File: src/rtl/adder_arbiter.sv
// adder_arbiter: round-robin arbiter and sequencer in front of a shared,
// externally instantiated registered adder. It accepts one operand pair at a
// time, waits out the adder latency, then returns the sum to the winner,
// tagged with the winner's index.
module adder_arbiter #(
    parameter int unsigned WIDTH   = 4,
    parameter int unsigned NREQ    = 4,
    parameter int unsigned IDW     = 2,
    parameter int unsigned ADD_LAT = 1
) (
    input  logic                  clk,
    input  logic                  rst_n,
    input  logic [NREQ-1:0]       req_valid,
    input  logic [NREQ*WIDTH-1:0] req_a,
    input  logic [NREQ*WIDTH-1:0] req_b,
    output logic [NREQ-1:0]       req_ready,
    output logic [WIDTH-1:0]      add_a,
    output logic [WIDTH-1:0]      add_b,
    input  logic [WIDTH-1:0]      add_sum,
    output logic                  rsp_valid,
    output logic [WIDTH-1:0]      rsp_sum,
    output logic [IDW-1:0]        rsp_id,
    input  logic                  rsp_ready,
    output logic                  busy
);

    // Latency counter must be able to hold ADD_LAT itself.
    localparam int unsigned CW = $clog2(ADD_LAT + 1);
    localparam logic [CW-1:0]  CNT_INIT = CW'(ADD_LAT);
    localparam logic [IDW-1:0] LAST_ID  = IDW'(NREQ - 1);
    localparam logic [IDW:0]   NREQ_EXT = (IDW + 1)'(NREQ);

    typedef enum logic [1:0] {
        ST_IDLE = 2'd0,
        ST_WAIT = 2'd1,
        ST_RESP = 2'd2
    } state_t;

    state_t         state;
    state_t         state_nxt;
    logic [IDW-1:0] rr_ptr;
    logic [IDW-1:0] grant_id;
    logic [IDW-1:0] winner;
    logic [IDW:0]   cand;
    logic [CW-1:0]  cnt;
    logic           found;
    logic           accept;
    logic           rsp_hs;

    // Round-robin search: first valid requester starting at rr_ptr, wrapping.
    // The candidate index is one bit wider so rr_ptr+k can exceed NREQ-1
    // before being folded back, which keeps non-power-of-two NREQ correct.
    always_comb begin
        found  = 1'b0;
        winner = '0;
        cand   = '0;
        for (int unsigned k = 0; k < NREQ; k++) begin
            cand = {1'b0, rr_ptr} + (IDW + 1)'(k);
            if (cand >= NREQ_EXT) begin
                cand = cand - NREQ_EXT;
            end
            if (!found && req_valid[cand[IDW-1:0]]) begin
                found  = 1'b1;
                winner = cand[IDW-1:0];
            end
        end
        accept = found && (state == ST_IDLE);
        rsp_hs = rsp_valid && rsp_ready;
    end

    // State register.
    always_ff @(posedge clk or negedge rst_n) begin
        if (!rst_n) begin
            state <= ST_IDLE;
        end else begin
            state <= state_nxt;
        end
    end

    // Next-state logic.
    always_comb begin
        state_nxt = state;
        unique case (state)
            ST_IDLE: begin
                if (accept) begin
                    state_nxt = ST_WAIT;
                end
            end
            ST_WAIT: begin
                if (cnt == '0) begin
                    state_nxt = ST_RESP;
                end
            end
            ST_RESP: begin
                if (rsp_hs) begin
                    state_nxt = ST_IDLE;
                end
            end
            default: state_nxt = ST_IDLE;
        endcase
    end

    // Outputs decoded from state; grant is held off while reset is asserted
    // so requesters never see a grant that cannot be committed.
    always_comb begin
        req_ready = '0;
        busy      = (state != ST_IDLE);
        if (rst_n && accept) begin
            req_ready[winner] = 1'b1;
        end
    end

    // Operand registers feeding the adder; held until the next acceptance.
    always_ff @(posedge clk or negedge rst_n) begin
        if (!rst_n) begin
            add_a <= '0;
            add_b <= '0;
        end else if (accept) begin
            add_a <= req_a[winner*WIDTH +: WIDTH];
            add_b <= req_b[winner*WIDTH +: WIDTH];
        end
    end

    // Winner index, remembered for tagging the response and advancing rr_ptr.
    always_ff @(posedge clk or negedge rst_n) begin
        if (!rst_n) begin
            grant_id <= '0;
        end else if (accept) begin
            grant_id <= winner;
        end
    end

    // Latency counter: loaded on acceptance, counts down while waiting.
    always_ff @(posedge clk or negedge rst_n) begin
        if (!rst_n) begin
            cnt <= '0;
        end else if (accept) begin
            cnt <= CNT_INIT;
        end else if (state == ST_WAIT && cnt != '0) begin
            cnt <= cnt - CW'(1);
        end
    end

    // Response registers: capture the adder output once the latency has
    // elapsed, hold it under backpressure, and clear valid on handshake.
    always_ff @(posedge clk or negedge rst_n) begin
        if (!rst_n) begin
            rsp_valid <= 1'b0;
            rsp_sum   <= '0;
            rsp_id    <= '0;
        end else if (state == ST_WAIT && cnt == '0) begin
            rsp_valid <= 1'b1;
            rsp_sum   <= add_sum;
            rsp_id    <= grant_id;
        end else if (state == ST_RESP && rsp_hs) begin
            rsp_valid <= 1'b0;
        end
    end

    // Round-robin pointer: moves past the served requester on completion.
    always_ff @(posedge clk or negedge rst_n) begin
        if (!rst_n) begin
            rr_ptr <= '0;
        end else if (state == ST_RESP && rsp_hs) begin
            rr_ptr <= (grant_id == LAST_ID) ? '0 : grant_id + IDW'(1);
        end
    end

endmodule

File: config.mk
export PLATFORM = ihp-sg13g2
export DESIGN_NAME = adder_arbiter
export DESIGN_NICKNAME = d
export VERILOG_FILES = /design/src/rtl/adder_arbiter.sv
export SDC_FILE = /design/constraint.sdc
export NUM_CORES = 1
export LEC_CHECK = 0
export BUFFER_PORTS_ARGS = -buffer_cell sg13g2_buf_2
export CAP_MARGIN = 20
export CORE_ASPECT_RATIO = 0.8
export CORE_MARGIN = 20
export CORE_UTILIZATION = 25
export CTS_BUF_LIST = sg13g2_buf_16
export DETAILED_ROUTE_END_ITERATION = 6
export PLACE_DENSITY = 0.52
export SYNTH_ARGS = -nofsm -noshare
export SYNTH_HDL_FRONTEND = slang
export SYNTH_SLANG_ARGS = --single-unit
File: constraint.sdc
create_clock -name clk -period 1.2 [get_ports clk]
set_clock_uncertainty 0.05 [all_clocks]
set_input_delay 0.06 -clock clk [delete_from_list [all_inputs] [get_ports clk]]
set_output_delay 0.06 -clock clk [all_outputs]
set_load 0.1 [all_outputs]
==> impl_metrics.tcl, run 1 <==
set metrics [dict create \
    status "finished, final reports clean" \
    nWellTaps 0 \
    most-common-layout-cells "60 x buf_2, 20 x dfrbpq_1, 17 x and2_1, 17 x buf_1, 16 x a22oi_1" \
    power_leakage_nw 346 \
    core-area_um2 8420 \
    intPower_mw 2.77 \
    antenna_found_initial 0 \
    ys_ff_latch 22 \
    crit_required_ps 1090 \
    crit_end "req_ready[3]" \
    grt_pass1_wl_um 8750 \
    switching_share_pct 40.3 \
    p_total_mw 4.64 \
    dp_slack_ps 36.5 \
    syn2layout_area_growth_pct 43.8 \
    synth_top_cell_by_area "dfrbpq_1" \
    synth_seq_area_share_pct 47.7 \
    root_buffer "buf_16" \
    postSynthCellCount 129 \
    slew_headroom_pct 91.1 \
    first_iter_violations 33 \
    route.metal4.wl_um 2 \
    cts_buffer_depth 2 \
    timing.rr.start "rr_ptr[1]$_DFFE_PN0P_" \
    drive_above_1_share_pct 40.4 \
    p_per_area_nw_per_um2 1430 \
    startpoint_type "register" \
    fmax_ghz 0.864 \
    initial_core_util_pct 26.8 \
    syn-num-nets 172 \
    drt_wl_total_um 5820 \
    hold_viol 0 \
    cts_tree "built" \
    port_buffers 62 \
    vdd_drop_max_mv 32.9 \
    grt_pass1_vias 1352 \
    wl_per_cell_um 27.3 \
    crit_chain "nand2_2, a21o_1, nand3b_1, buf_1, nor3_2, buf_16" \
    final_common_cell "buf_2" \
    via_count 1169 \
    dr_wl_metal3_um 3110 \
    ys_types 25 \
    slowest_delay_ps 200 \
    dr.pass1.iters 3 \
    drv_fanout 0 \
    routed_via_density 5.49 \
    crit_cells 6 \
    crit_fanout 6 \
    ant_nets 0 \
    grt_max_degree 9 \
    cp.arrival_ps 1050 \
    pwr-share-clk_pct 17.9 \
    synth_area_leaders "dfrbpq_1 48%, a22oi_1 7.7%, and2_1 6.8%" \
    yosys_warnings 1 \
    hold_class "in2reg" \
    crit_buf_inv 2 \
    crit_slowest_cell "dfrbpq_2" \
    combPwrFrac_pct 46.8 \
    syn_avg_cell_area_um2 17.5 \
    diodes 0 \
    power.switching_mw 1.87 \
    die_y_um 125 \
    hold_slack_ps 65.8 \
    end_kind "output pin" \
    htree_num_levels 2 \
    grt_overflow 0 \
    gp_congestion 0.575 \
    holdPathStages 2 \
    grt_usage_pct 4.35 \
    die_area_um2 18300 \
    power_frac_seq_pct 35.3 \
    rrSetupSlack_ps 70 \
    clkLatencyLatePin_ps 130 \
    synth_top_area_share_pct 47.7 \
    layout_setup_ws_ps 42.4 \
    crit_type "reg2out" \
    setup_viol 0 \
    wl_metal2_um 2700 \
    cts_made_buffers 5 \
    min_period_ps 1160 \
    fin_util_pct 38.6 \
    fin_cells 213 \
    reg2regPathDepth 7 \
    tightestPinTransition_ps 223 \
    die_w_um 146 \
    drv_slew 0 \
    reg2reg_to "add_b[1]$_DFFE_PN0P_" \
    ioPinCount 63 \
    clk_pin_slew_ps 20 \
    rows 21 \
    finalNetCount 256 \
    dp_cells 203 \
    place_hpwl_um 4970 \
    fill_cells 548 \
    placed_area_um2 2930 \
    cts_sinks 22 \
    maxCapViolations 0 \
    drc 0 \
    setup_tns_ps 0 \
    final_area_um2 3250 \
    rsz0062_at_grt "yes" \
    synth_area_um2 2260 \
    critPathTopFamily "simple AND/OR/NAND/NOR gates" \
    min_period_over_period_pct 96.5 \
    cp-startpoint "rr_ptr[1]$_DFFE_PN0P_" \
]
Yosys cell counts:
cell       n
a21o_1     4
a21oi_1    1
a221oi_1   9
a22oi_1   16
and2_1    17
buf_16     1
buf_2      2
buf_8      3
dfrbpq_1  22
inv_1      3
mux2_1     6
nand2_1    6
nand2_2    1
nand2b_1   4
nand3_1    1
nand3b_1   1
nor2_1    10
nor2_2     4
nor2b_1    2
nor2b_2    1
nor3_1     4
nor4_1     1
o21ai_1    4
or2_1      5
xnor2_1    1
final cells by class:
| type | instances | area, um^2 | area share [%] |
|---|---|---|---|
| multi-input combinational | 98 | 1070 | 32.9 |
| clock buffer | 5 | 227 | 6.98 |
| timing repair buffer | 83 | 844 | 26.0 |
| sequential | 22 | 1080 | 33.3 |
| clock inverter | 2 | 10.9 | 0.335 |
| inverter | 3 | 16.3 | 0.503 |
worst min-delay path by stage:
stage,startpoint,to,slack (ps)
final,add_sum[0],rsp_sum[0]$_DFFE_PN0P_,70
after global routing,add_sum[2],rsp_sum[2]$_DFFE_PN0P_,60
after CTS,add_sum[0],rsp_sum[0]$_DFFE_PN0P_,60
after detailed placement,add_sum[0],rsp_sum[0]$_DFFE_PN0P_,200
after global placement,add_sum[3],rsp_sum[3]$_DFFE_PN0P_,200
after floorplan,rst_n,add_a[0]$_DFFE_PN0P_,110
cells by family (layout without fill, tap and decap cells):
family / Yosys count / after routing / share of synthesized area, %
flip-flops: 22 / 22 / 47.7
XOR/XNOR: 1 / 1 / 0.643
buffers and inverters: 9 / 93 / 6.67
multiplexers: 6 / 6 / 4.82
AO/OA/AOI/OAI: 34 / 34 / 17.7
AND/OR/NAND/NOR: 57 / 57 / 22.4
power groups by stage:
stage / Sequential [mW] / Clock, mW / Combinational, mW
2_1_floorplan: 2.41 / 0 / 0.900
3_3_place_gp: 1.64 / 0 / 2.11
3_5_place_dp: 1.64 / 0 / 2.12
4_1_cts: 1.64 / 0.845 / 2.13
5_1_grt: 1.67 / 0.870 / 2.31
6_report: 1.63 / 0.831 / 2.17
flip-flops by register name, indices dropped and copies added, names as in the netlist, 2 cells and up:
name      cells
rsp_id        2
add_b         4
state         2
rsp_sum       4
grant_id      2
add_a         4
rr_ptr        2
timing repair:
action | in CTS | in global routing
setup buffers | 2 | 2
pin swaps | 1 | 9
hold buffers | 0 | 0
gates cloned | 0 | 0
setup endpoints to repair | 4 | 12
resized for setup | 3 | 8
metal layers:
layer / vias to the layer above / share of wire (%) / GRT usage (%)
Metal2: 512 / 46 / 9.27
Metal5: - / 0 / 0
Metal1: 655 / - / -
Metal3: 2 / 53 / 8.23
Metal4: 0 / 0.034 / 0
worst reg2reg max path, stage delays in order, from the launching register on:
cell	delay (ps)
dfrbpq_2	210
nand2_2	70
a21o_1	150
nand3b_1	70
buf_2	110
buf_8	90
a22oi_1	70
a221oi_1	170
(Power assumes the default switching activity.)
==> run 2, diff against run 1 <==
CORE_ASPECT_RATIO = default   (was 0.8)
CORE_UTILIZATION = 48   (was 25)
PLACE_DENSITY = 0.86   (was 0.52)
==> run 2 against run 1 <==
Clock-buffer cell count unchanged; power up 0.99%; cell count up 0.47%; non-clock buffer count up 1; routed wire length up 0.40%; die area down 36%; combinational power up 2%; register-to-register slack about the same; hold slack better by 6.6 ps; utilization up 36 points; clock power up 1%; design area about the same; highest routed layer unchanged.
==> impl_metrics.tcl, run 2 (same netlist as run 1, synthesis figures left out) <==
set metrics [dict create \
    crit_buf_inv 2 \
    fin_util_pct 74.1 \
    power_leakage_nw 104 \
    min_period_over_period_pct 97.8 \
    grt_pass1_vias 1298 \
    wl_metal2_um 3140 \
    multi_input_area_um2 1080 \
    diodes 0 \
    gp_congestion 0.603 \
    slew_headroom_pct 91.1 \
    port_buffers 62 \
    p_per_area_nw_per_um2 1440 \
    cts_tree "built" \
    critPathTopFamily "simple AND/OR/NAND/NOR gates" \
    nWellTaps 0 \
    cts_buffer_depth 2 \
    crit_slowest_cell "dfrbpq_1" \
    wl_per_cell_um 27.3 \
    setup_tns_ps 0 \
    startpoint_type "register" \
    crit_fanout 4 \
    status "finished, final reports clean" \
    die_y_um 109 \
    htree_num_levels 2 \
    drc 0 \
    hold_viol 0 \
    grt_max_degree 9 \
    hold_slack_ps 72.4 \
    cts_sinks 22 \
    drt_wl_total_um 5840 \
    slowest_delay_ps 200 \
    clkLatencyLatePin_ps 130 \
    dr.pass1.iters 4 \
    root_buffer "buf_16" \
    hold_buffers 0 \
    rsz0062_at_grt "yes" \
    core-area_um2 4380 \
    drive_above_1_share_pct 43.0 \
    final_common_cell "buf_2" \
    crit_type "reg2out" \
    dr_wl_metal3_um 2560 \
    grt_usage_pct 6.98 \
    crit_chain "nand2b_2, a21oi_1, or2_1, buf_4, nor3_2, buf_8" \
    reg_top3 "add_a: 4 flops, add_b: 4 flops, rsp_sum: 4 flops" \
    ant_nets 0 \
    fmax_ghz 0.852 \
    placed_area_um2 2920 \
    fill_cells 187 \
    die_area_um2 11800 \
    end_kind "output pin" \
    antenna_found_initial 0 \
    grt_pass1_wl_um 9000 \
    tightestPinTransition_ps 223 \
    fin_cells 214 \
    layout_setup_ws_ps 26.5 \
    dp_slack_ps 22.1 \
    die_w_um 109 \
    final_area_um2 3250 \
    syn2layout_area_growth_pct 43.7 \
    route.metal4.wl_um 137 \
    routed_via_density 5.87 \
    vdd_drop_max_mv 8.59 \
    maxCapViolations 0 \
    rrSetupSlack_ps 70 \
    rows 17 \
    cp.arrival_ps 1060 \
    grt_overflow 0 \
    setup_viol 0 \
    clk_pin_slew_ps 20 \
    cts_made_buffers 5 \
    drv_slew 0 \
    hold_class "in2reg" \
    finalNetCount 257 \
    p_total_mw 4.68 \
    place_hpwl_um 4780 \
    most-common-layout-cells "63 x buf_2, 21 x dfrbpq_1, 16 x and2_1, 16 x a22oi_1, 14 x buf_1" \
    initial_core_util_pct 51.6 \
    ioPinCount 63 \
    dp_cells 200 \
    via_count 1257 \
    first_iter_violations 70 \
    drv_fanout 0 \
    min_period_ps 1170 \
    crit_required_ps 1090 \
    seq_area_um2 1080 \
]
-- run 2: cell count changes in the layout (fill, tap and decap cells not counted), sizes merged --
cell  before  now
buf       88   89
-- run 2: area by class of cell --
class / instances / share of cell area [%]
Clock buffer: 5 / 6.99
Clock inverter: 2 / 0.335
Inverter: 3 / 0.503
Multi-Input combinational cell: 98 / 33.3
Sequential cell: 22 / 33.3
Timing Repair Buffer: 84 / 25.7
-- run 2: final timing paths --
path,from,end,depth (start not counted)
min in group asynchronous,rst_n,rsp_sum[1]$_DFFE_PN0P_,1
worst min register to register,add_a[1]$_DFFE_PN0P_,add_a[1]$_DFFE_PN0P_,2
worst min-delay path,add_sum[3],rsp_sum[3]$_DFFE_PN0P_,2
worst max register to register,rr_ptr[0]$_DFFE_PN0P_,add_a[0]$_DFFE_PN0P_,7
worst max-delay path,rr_ptr[0]$_DFFE_PN0P_,req_ready[3],6
max in group asynchronous,rst_n,state[1]$_DFFE_PN0P_,3
-- run 2: where the power goes --
part	internal (mW)	switching [mW]	total (mW)
combinational	0.672	1.54	2.21
clock	0.611	0.230	0.841
sequential	1.49	0.146	1.63
total	2.77	1.91	4.68
-- run 2: repair_timing --
action | in CTS | in global routing
pin swaps | 1 | 9
setup endpoints to repair | 3 | 12
resized for setup | 1 | 8
setup buffers | 2 | 5
-- run 2: metal layers --
metal	vias up	GRT usage [%]	share of wire [%]
Metal2	571	18.8	54
Metal3	28	10.3	44
Metal1	658	-	-
Metal5	-	0	0
Metal4	0	0	2.3
==> run 3, diff against run 2 <==
GPL_ROUTABILITY_DRIVEN = 0   (was default)
PLACE_DENSITY = 0.92   (was 0.86)
==> run 3 against run 2 <==
Design area rose by 1.7%; non-clock buffer count fell by 1; critical endpoint is now req_ready[1]; power rose by 0.31%; fmax fell by 0.50%; sequential cell count did not move; combinational power barely moved; largest cell class unchanged; utilization rose by 1.2 points; cell count fell by 0.47%; largest power group unchanged; die area did not move; routed wire length rose by 4.1%; via count rose by 2.5%.
==> impl_metrics.tcl, run 3 (same netlist as run 1, synthesis figures left out) <==
set metrics [dict create \
    cts_tree "built" \
    hold_buffers 0 \
    die_w_um 109 \
    dr.pass1.iters 4 \
    crit_fanout 5 \
    ant_nets 0 \
    crit_end "req_ready[1]" \
    fill_cells 183 \
    drv_fanout 0 \
    hold_viol 0 \
    combPwrFrac_pct 47.6 \
    drv_slew 0 \
    maxCapViolations 0 \
    fin_util_pct 75.4 \
    use_metal3_pct 10.4 \
    seq_area_um2 1080 \
    initial_core_util_pct 51.6 \
    drive_above_1_share_pct 43.2 \
    rsz0062_at_grt "yes" \
    tightestPinTransition_ps 296 \
    grt_max_degree 9 \
    syn2layout_area_growth_pct 46.1 \
    ioPinCount 63 \
    final_common_cell "buf_2" \
    p_total_mw 4.70 \
    reg_top3 "add_a: 4 flops, add_b: 4 flops, rsp_sum: 4 flops" \
    drt_wl_total_um 6080 \
    cts_buffer_depth 2 \
    rrSetupSlack_ps 30 \
    antenna_found_initial 0 \
    wl_metal2_um 3190 \
    via_count 1289 \
    switching_share_pct 40.8 \
    end_kind "output pin" \
    cts_sinks 22 \
    first_iter_violations 130 \
    grt_pass1_vias 1266 \
    finalNetCount 256 \
    place_hpwl_um 4890 \
    grt_usage_pct 7.12 \
    route.metal4.wl_um 294 \
    intPower_mw 2.78 \
    timing.rr.start "rr_ptr[1]$_DFFE_PN0P_" \
    setup_viol 0 \
    htree_num_levels 2 \
    cp.arrival_ps 1070 \
    grt_pass1_wl_um 9040 \
    core-area_um2 4380 \
    rows 17 \
    busiest_layer "Metal2" \
    hold_class "in2reg" \
    wl_per_cell_um 28.5 \
    root_buffer "buf_16" \
    crit_required_ps 1090 \
    placed_area_um2 2990 \
    cp-startpoint "rr_ptr[1]$_DFFE_PN0P_" \
    p_per_area_nw_per_um2 1420 \
    final_area_um2 3300 \
    crit_type "reg2out" \
    startpoint_type "register" \
    die_y_um 109 \
    nWellTaps 0 \
    grt_overflow 0 \
    diodes 0 \
    reg2reg_to "add_b[2]$_DFFE_PN0P_" \
    die_area_um2 11800 \
    multi_input_area_um2 1080 \
    min_period_over_period_pct 98.3 \
    drc 0 \
    power_frac_seq_pct 34.7 \
    clkLatencyLatePin_ps 130 \
    metal2_usage_pct 18.8 \
    routed_via_density 6.05 \
    pwr-share-clk_pct 17.7 \
    fmax_ghz 0.848 \
    port_buffers 62 \
    status "finished, final reports clean" \
    clk_pin_slew_ps 20 \
    slew_headroom_pct 88.2 \
    power_leakage_nw 100 \
    vdd_drop_max_mv 9.15 \
    reg2regPathDepth 6 \
    most-common-layout-cells "65 x buf_2, 20 x dfrbpq_1, 16 x and2_1, 16 x a22oi_1, 13 x buf_1" \
    use_metal4_pct 0.523 \
    cts_made_buffers 5 \
    power.switching_mw 1.92 \
    dr_wl_metal3_um 2590 \
    min_period_ps 1180 \
]
[run 3: cell count changes in the layout (fill, tap and decap cells not counted), sizes merged]
cell,change
buf,-1
[run 3: worst min-delay path by stage]
stage | from | endpoint | slack (ps) | cells after the start
floorplan | rst_n | add_a[0]$_DFFE_PN0P_ | 110 | 0
global placement | add_sum[0] | rsp_sum[0]$_DFFE_PN0P_ | 210 | 2
detailed placement | add_sum[0] | rsp_sum[0]$_DFFE_PN0P_ | 210 | 2
CTS | add_sum[0] | rsp_sum[0]$_DFFE_PN0P_ | 70 | 2
global route | add_sum[0] | rsp_sum[0]$_DFFE_PN0P_ | 70 | 2
finish | add_sum[0] | rsp_sum[0]$_DFFE_PN0P_ | 70 | 2
[run 3: area by class of cell]
class	count	share of cell area [%]
clock buffer	5	6.87
clock inverter	2	0.330
inverter	3	0.495
multi-input combinational	98	32.6
sequential	22	32.8
timing repair buffer	83	26.9
[run 3: power groups by stage]
stage                     combinational, mW  sequential (mW)  clock, mW
after floorplan                       0.900             2.41          0
after global placement                 2.11             1.61          0
after detailed placement               2.16             1.63          0
after CTS                              2.20             1.63      0.844
after global routing                   2.34             1.66      0.874
final                                  2.23             1.63      0.832
[run 3: timing repair]
action                                  CTS  global route
setup buffers                             2             4
pin swaps                                 3             6
hold endpoints to repair                  0             0
endpoints found under the setup margin    8            12
resized for setup                         5             5
[run 3: critical path, stage by stage, from the launching register on]
cell and delay, ps:
dfrbpq_2 200, nand2_2 40, a21o_1 120, nand3b_1 120
buf_2 130, nor3_2 180, buf_16 140
[run 3: metrics by stage]
step | setup TNS, ps | worst slack (ps) | hold WS (ps) | instances
2_1_floorplan | -753 | -200 | 107 | 129
6_report | 0 | 20.6 | 73.3 | 213
5_1_grt | -209 | -44.8 | 70.8 | 213
3_5_place_dp | 0 | 12.1 | 209 | 200
3_3_place_gp | 0 | 70.0 | 207 | 200
4_1_cts | -11.1 | -9.49 | 71.2 | 209
[run 3: routing by layer]
layer / share of wire (%) / vias up
Metal5: 0 / -
Metal4: 4.8 / 0
Metal3: 43 / 56
Metal2: 52 / 581
Metal1: - / 652
